[src/rtl/rs_stream_par_encoder.sv]
// Streaming systematic Reed-Solomon encoder: L symbols per beat, message beats pass through, parity beats follow.
// Optional in_last_i framing check is enabled by defining RS_ENC_FRAME_CHECK_EN.
module rs_stream_par_encoder #(
  parameter int         W         = 10,
  parameter logic [W:0] PRIM_POLY = 11'h409,
  parameter int         K         = 522,
  parameter int         R         = 22,
  parameter int         L         = 7,
  parameter logic [R*W-1:0] G_TAPS = {
    10'd513, 10'd783, 10'd899, 10'd452, 10'd976, 10'd555, 10'd482, 10'd374,
    10'd544, 10'd374, 10'd466, 10'd712, 10'd813, 10'd1010, 10'd657, 10'd365,
    10'd3,   10'd177, 10'd621, 10'd944, 10'd280, 10'd807}
) (
  input  logic           clk_i,
  input  logic           rst_ni,
  input  logic           in_valid_i,
  output logic           in_ready_o,
  input  logic [L*W-1:0] in_data_i,
  input  logic           in_last_i,
  output logic           out_valid_o,
  input  logic           out_ready_i,
  output logic [L*W-1:0] out_data_o,
  output logic [L-1:0]   out_keep_o,
  output logic           out_last_o,
  output logic           err_o
);

  // Handshake: a beat moves on a side exactly on a rising clk_i edge where valid and ready are
  // both high; a valid beat and its payload stay stable until that edge.

  localparam int ZP   = (L - K % L) % L;
  localparam int KB   = (K + ZP) / L;
  localparam int PB   = (R + L - 1) / L;
  localparam int BMAX = (KB > PB) ? KB : PB;
  localparam int BCW  = $clog2(BMAX + 1);

  typedef enum logic {
    S_DATA = 1'b0,
    S_PAR  = 1'b1
  } state_t;

  state_t                state_q;
  logic [BCW-1:0]        bcnt_q;
  logic [R-1:0][W-1:0]   rem_q;
  logic [R-1:0][W-1:0]   rem_d;
  logic [R-1:0][W-1:0]   par_q;
  logic                  out_valid_q;
  logic [L*W-1:0]        out_data_q;
  logic [L-1:0]          out_keep_q;
  logic                  out_last_q;

  logic                  out_free;
  logic                  accept;
  logic                  last_data;
  logic                  par_last;
  logic [L*W-1:0]        din_m;
  logic [L-1:0]          keep_d;
  logic [W-1:0]          lfsr_f;
  logic [PB*L*W-1:0]     par_seq;
  logic [PB*L-1:0]       par_keep;
  logic [L*W-1:0]        par_beat;
  logic [L-1:0]          par_beat_keep;

  function automatic logic [W-1:0] gf_mul(input logic [W-1:0] a, input logic [W-1:0] b);
    logic [W-1:0] acc;
    logic [W-1:0] x;
    acc = '0;
    x   = a;
    for (int i = 0; i < W; i++) begin
      if (b[i]) acc = acc ^ x;
      x = x[W-1] ? ((x << 1) ^ PRIM_POLY[W-1:0]) : (x << 1);
    end
    return acc;
  endfunction

  assign out_free   = !out_valid_q || out_ready_i;
  assign in_ready_o = !rst_ni && (state_q == S_DATA) && out_free;
  assign accept     = in_valid_i && in_ready_o;
  assign last_data  = (bcnt_q == BCW'(KB - 1));
  assign par_last   = (bcnt_q == BCW'(PB - 1));

  // Beat 0 carries the front padding that aligns the message to whole beats.
  always_comb begin
    din_m  = in_data_i;
    keep_d = '1;
    if (bcnt_q == '0) begin
      for (int j = 0; j < ZP; j++) begin
        din_m[j*W +: W] = '0;
        keep_d[j]       = 1'b0;
      end
    end
  end

  always_comb begin
    rem_d  = rem_q;
    lfsr_f = '0;
    for (int j = 0; j < L; j++) begin
      lfsr_f = rem_d[R-1] ^ din_m[j*W +: W];
      for (int i = R - 1; i > 0; i--) begin
        rem_d[i] = rem_d[i-1] ^ gf_mul(G_TAPS[i*W +: W], lfsr_f);
      end
      rem_d[0] = gf_mul(G_TAPS[W-1:0], lfsr_f);
    end
  end

  // Parity leaves highest degree first; lanes past the last parity symbol are empty.
  for (genvar m = 0; m < PB * L; m++) begin : g_par_map
    if (m < R) begin : g_sym
      assign par_seq[m*W +: W] = par_q[R-1-m];
      assign par_keep[m]       = 1'b1;
    end else begin : g_pad
      assign par_seq[m*W +: W] = '0;
      assign par_keep[m]       = 1'b0;
    end
  end

  always_comb begin
    par_beat      = '0;
    par_beat_keep = '0;
    for (int p = 0; p < PB; p++) begin
      if (int'(bcnt_q) == p) begin
        par_beat      = par_seq[p*L*W +: L*W];
        par_beat_keep = par_keep[p*L +: L];
      end
    end
  end

  always_ff @(posedge clk_i or posedge rst_ni) begin
    if (rst_ni) begin
      state_q     <= S_DATA;
      bcnt_q      <= '0;
      rem_q       <= '0;
      par_q       <= '0;
      out_valid_q <= 1'b0;
      out_data_q  <= '0;
      out_keep_q  <= '0;
      out_last_q  <= 1'b0;
    end else begin
      if (out_valid_q && out_ready_i) out_valid_q <= 1'b0;
      case (state_q)
        S_DATA: begin
          if (accept) begin
            out_valid_q <= 1'b1;
            out_data_q  <= din_m;
            out_keep_q  <= keep_d;
            out_last_q  <= 1'b0;
            if (last_data) begin
              par_q   <= rem_d;
              rem_q   <= '0;
              bcnt_q  <= '0;
              state_q <= S_PAR;
            end else begin
              rem_q  <= rem_d;
              bcnt_q <= bcnt_q + 1'b1;
            end
          end
        end
        S_PAR: begin
          if (out_free) begin
            out_valid_q <= 1'b1;
            out_data_q  <= par_beat;
            out_keep_q  <= par_beat_keep;
            out_last_q  <= par_last;
            if (par_last) begin
              bcnt_q  <= '0;
              state_q <= S_DATA;
            end else begin
              bcnt_q <= bcnt_q + 1'b1;
            end
          end
        end
        default: state_q <= S_DATA;
      endcase
    end
  end

  assign out_valid_o = out_valid_q;
  assign out_data_o  = out_data_q;
  assign out_keep_o  = out_keep_q;
  assign out_last_o  = out_last_q;

`ifdef RS_ENC_FRAME_CHECK_EN
  // Sequencing follows bcnt only; a misplaced in_last_i is just reported.
  logic err_q;
  always_ff @(posedge clk_i or posedge rst_ni) begin
    if (rst_ni) err_q <= 1'b0;
    else        err_q <= accept && (in_last_i != last_data);
  end
  assign err_o = err_q;
`else
  logic unused_last;
  assign unused_last = in_last_i;
  assign err_o       = 1'b0;
`endif

endmodule

[config.mk]
export PLATFORM = ihp-sg13g2
export DESIGN_NAME = rs_stream_par_encoder
export DESIGN_NICKNAME = d
export VERILOG_FILES = /design/src/rtl/rs_stream_par_encoder.sv
export SDC_FILE = /design/constraint.sdc
export NUM_CORES = 2
export LEC_CHECK = 0
export BUFFER_PORTS_ARGS = -buffer_cell sg13g2_buf_2
export CORE_ASPECT_RATIO = 1.2
export CORE_UTILIZATION = 30
export CTS_BUF_LIST = sg13g2_buf_8 sg13g2_buf_16
export CTS_CLUSTER_DIAMETER = 40
export DETAILED_ROUTE_END_ITERATION = 8
export GPL_ROUTABILITY_DRIVEN = 0
export PLACE_DENSITY_LB_ADDON = 0.2
export SYNTH_ARGS = -nofsm -noshare
export SYNTH_HDL_FRONTEND = slang
export SYNTH_SLANG_ARGS = --single-unit
[constraint.sdc]
create_clock -name clk_i -period 23.1 [get_ports clk_i]
set_input_delay 1.155 -clock clk_i [delete_from_list [all_inputs] [get_ports clk_i]]
set_output_delay 1.155 -clock clk_i [all_outputs]
set_load 0.02 [all_outputs]
Yosys cells after proc, flatten, opt, wreduce, memory -nomap -nowiden
Index checks and enable logic that the tools add are counted.

cells by class
  $add $sub $neg = 1
  equality and inequality tests = 7
  multiplexer cells = 1504
  bitwise logic cells = 1478
  reductions and logical operators = 12

operators with widths
  operator                                        number
  2-to-1 mux 10 bit                               742
  2-to-1 mux 9 bit                                364
  NOT 5 bit                                       350
  XOR 10 bit                                      154
  2-to-1 mux 8 bit                                182
  NOT 6 bit                                       224
  NOT 4 bit                                       287
  NOT 7 bit                                       140
  2-to-1 mux 7 bit                                94
  NOT 3 bit                                       196
  NOT 8 bit                                       63
  2-to-1 mux 70 bit                               6
  2-to-1 mux 6 bit                                49
  2-to-1 mux 220 bit                              1
  case mux 70 bit (2 select lines)                1
  NOT 2 bit                                       56
  2-to-1 mux 5 bit                                21
  NOT 9 bit                                       7
  2-to-1 mux 4 bit                                14
  2-to-1 mux 30 bit                               1
  case mux 7 bit (2 select lines)                 2
  2-to-1 mux 3 bit                                8
  == test 7 x 2 -> 1 bit (second input constant)  2
  == test 7 x 3 -> 1 bit (second input constant)  2
  14 further kinds                                36

word-level totals
  register bits = 527
  output and inout bits = 81

Longest topological paths before layout
  word-level depth = 150
  mapped depth = 38

Worst setup path after synthesis
No wires, ideal clock.

  kind = input to output
  start = input port rst_ni
  end = output port in_ready_o
  arrival time = 9.725 ns
  slack = 12.220 ns
  stages = 3
  cells stage by stage = inv_1 and3_1 buf_1

between the ends
  longest elaborated chain between the ends = 3

RTL lines
  item                              RTL line  text
  from (decl)                       15        input logic rst_ni,
  zero test 1 bit (no source line)  -
  logical AND 1 bit (2 in a row)    77        assign in_ready_o = !rst_ni && (state_q == S_DATA) && out_free;
  to (decl)                         17        output logic in_ready_o,

No other way between the ends.

Worst setup path in the final report
  start = input port in_data_i[5]
  end = register par_q[205] (netlist name)

between the ends
  longest elaborated chain between the ends = 75

RTL lines
  item                        RTL line  text
  from (decl)                 18        input logic [L*W-1:0] in_data_i,
  2-to-1 mux 30 bit *         86        if (bcnt_q == '0) begin
  XOR 10 bit *                98        lfsr_f = rem_d[R-1] ^ din_m[j*W +: W];
  2-to-1 mux 8 bit            70        if (b[i]) acc = acc ^ x;
  2-to-1 mux 9 bit            70
  2-to-1 mux 10 bit           70
  2-to-1 mux 9 bit            70
  NOT 4 bit (no source line)  -
  2-to-1 mux 10 bit           70
  (+59 left out)              -
  NOT 4 bit (no source line)  -
  2-to-1 mux 10 bit           70
  NOT 5 bit (no source line)  -
  2-to-1 mux 8 bit            70
  2-to-1 mux 9 bit            70
  NOT 5 bit (no source line)  -
  2-to-1 mux 10 bit           70
  XOR 10 bit *                100       rem_d[i] = rem_d[i-1] ^ gf_mul(G_TAPS[i*W +: W], lfsr_f);
  to (signal assigned)        148       par_q <= rem_d;
  to (decl)                   46        logic [R-1:0][W-1:0] par_q;

Every way passes the cells marked *; elsewhere a longest branch is shown, timed or not.
A chain may end at the register's enable or synchronous reset.

==> impl_metrics.toml <==
[cts]
ctsLongestPathBuffers = 3
cts_setup_buffers = 0
ctsHoldBuffers = 0
clk_latency_ns = 0.41
ctsResizeCount = 0
cts_root_buf = "buf_16"
cts_tree = "done"
cts_sinks = 523
cts.clk_slew.worst_paths_ns = 0.02
htreeDepth = 4
cts_buffers = 113

[critical_path]
cp-end-kind = "register"
crit_required_ns = 23.30
max_stage_delay_ns = 1.12
cp_common_cell = "xnor2_1"
timing.rr.end = "par_q[163]$_DFFE_PP0P_"
r2r_slack_ns = 10.42
path_class = "input port to register"
critical_path_peak_fanout = 8
r2r_cells = 25
critPathSlowestCell = "xor2_1"
r2r-start = "bcnt_q[2]$_DFFE_PP0P_"
cp-start-kind = "input port"
cp.arrival_ns = 13.26

[global_routing]
gr-usage-all-layers_pct = 15.2
grt_pass1_vias = 44786
grt_pass1_wl_um = 541000
grt_max_degree = 17
globalRouteOverflowTotal = 0
antenna_found_initial = 5

[sta]
maxSlewHeadroom_pct = 38.3
max_slew.worst_pin.slew_ns = 1.55
finalSetupViolCount = 0
fin_crit_ns = 13.06
clock.fmax_mhz = 76.6
drv_fanout = 1
finalMaxSlewViolations = 0
rsz0062_at_grt = "no"
final.setup_skew_ns = 0.0673
setup_tns_ns = 0
fin_hold_ws_ns = 0.278
post-route-period-util_pct = 56.5
hold_viol_final = 0

[floorplanning]
coreArea_um2 = 317000
initial_core_util_pct = 30.1
die_h_um = 653
dieArea_um2 = 359000
taps = 0
row_count = 163
die_w_um = 550
ios = 156

[logic_synthesis]
synth_top_area_share_pct = 43.8
synthTopCellsByCount = "xnor2_1, xor2_1, nand2_1"
ys_ff_latch = 523
synth_nets = 6232
synth_compound_area_share_pct = 7.27
synth_most_common_cell = "xnor2_1"
synth_warnings = 1
synth_comb_area_leader = "XOR/XNOR gates"
yosysTopAreaCell = "xnor2_1"
synth_xor_area_share_pct = 53.5
muxShareOfSynthArea_pct = 0.513
yosys_most_used_dff = "dfrbpq_1"
yosys-top-cells-area = "xnor2_1, dfrbpq_1, xor2_1"
yosysSeqAreaShare_pct = 26.8
syn-instance-count = 6157
avgSynthCellArea_um2 = 15.5
syn-cell-area_um2 = 95600
yosys.area_share.simple_pct = 6.37
synth.distinct_cells = 29

[drt]
drt_iter0_drc = 5831
routed_wirelength_um = 434000
ant_nets = 0
vias = 47451
routedWlPerCell_um = 67.7
drcViolationCount = 0
first_pass_iters = 5
vias_per_cell = 7.41

[final_layout]
area_delta_synth_final_pct = 6.60
drive_above_1_share_pct = 5.04
nNetsFinal = 6413
diodes = 0
fin_area_um2 = 102000

[min_path]
hold_depth = 2
holdPathEnd = "out_data_o[1]$_DFFE_PP0P_"
hold_start = "out_data_o[1]$_DFFE_PP0P_"
hp-class = "register to register"

[flow_run]
maxCapViolCount = 0

[placement]
place_hpwl_um = 372000
place_area_um2 = 95300
port_buffers = 153

[run_status]
status = "complete, but fails checks"
violations = "max-fanout violations"
-- worst max-delay path by stage --
| stage | to | cells past startpoint | startpoint |
|---|---|---|---|
| after floorplan | in_ready_o | 3 | rst_ni |
| after global placement | rem_q[89]$_DFFE_PP0P_ | 23 | in_data_i[6] |
| after detailed placement | rem_q[89]$_DFFE_PP0P_ | 23 | in_data_i[6] |
| after CTS | par_q[63]$_DFFE_PP0P_ | 25 | in_data_i[6] |
| after global routing | par_q[63]$_DFFE_PP0P_ | 24 | bcnt_q[2]$_DFFE_PP0P_ |
| final | par_q[205]$_DFFE_PP0P_ | 25 | in_data_i[5] |
-- cells by family (layout without fill, tap and decap cells) --
family                    count (synthesis)  after routing
buffers and inverters                   588            836
muxes                                    16             16
xor gates and xnor gates               3524           3524
DFF                                     523            523
AOI/OAI and AO/OA                       713            713
and+or+nand+nor                         792            792
other                                     1              1
-- area by class of cell --
cell class | instances | area [µm²]
inverters | 6 | 32.7
clock buffers | 150 | 6300
clock inverters | 32 | 232
tie cells | 1 | 7.26
repair buffers | 648 | 4980
flip-flops and latches | 523 | 25600
multi-input cells | 5045 | 64700
fillers | 21057 | 215000
-- worst max-delay path: cells and delay by family --
kind / cells / cell delay (ns)
xor gates and xnor gates: 18 / 10.26
AOI/OAI and AO/OA: 1 / 0.14
buffers and inverters: 5 / 1.56
and+or+nand+nor: 1 / 0.10
-- layer usage --
metal	up-vias	global-route usage, %	routed length [µm]
Metal1	19975	-	-
Metal2	23759	32.5	179000
Metal3	3380	21.7	171000
Metal4	337	7.67	76600
Metal5	-	0.495	6430
-- layout by cell type (no fill, tap or decap), drive strengths merged, types with 2 or more instances in the layout --
cell type and n:
a21o 97, a21oi 65, a22oi 70, and2 4, buf 798, dfrbpq 523, inv 38, mux2 6
mux4 10, nand2 546, nand2b 3, nand3 2, nor2 69, nor2b 62, nor3 99, nor4 2
o21ai 480, or2 2, xnor2 2882, xor2 642
-- state kept, by name (all words and copies together) (netlist names) --
register     cells
out_last_o       1
par_q          220
state_q          1
out_data_o      70
out_valid_o      1
rem_q          220
bcnt_q           7
out_keep_o       3
-- through the flow --
| step | util [%] | std cells | worst slack, ns |
|---|---|---|---|
| finish | 32.1 | 6405 | 10.04 |
| global route | 32.1 | 6405 | 10.11 |
| CTS | 32.1 | 6405 | 10.76 |
| detailed placement | 30.1 | 6223 | 10.28 |
| global placement | 30.1 | 6223 | 10.12 |
| floorplan | - | 6157 | 12.22 |
Power is left out: the tool's default activity adds up to more than one toggle a clock period on the data nets, which glitch-free logic cannot reach.
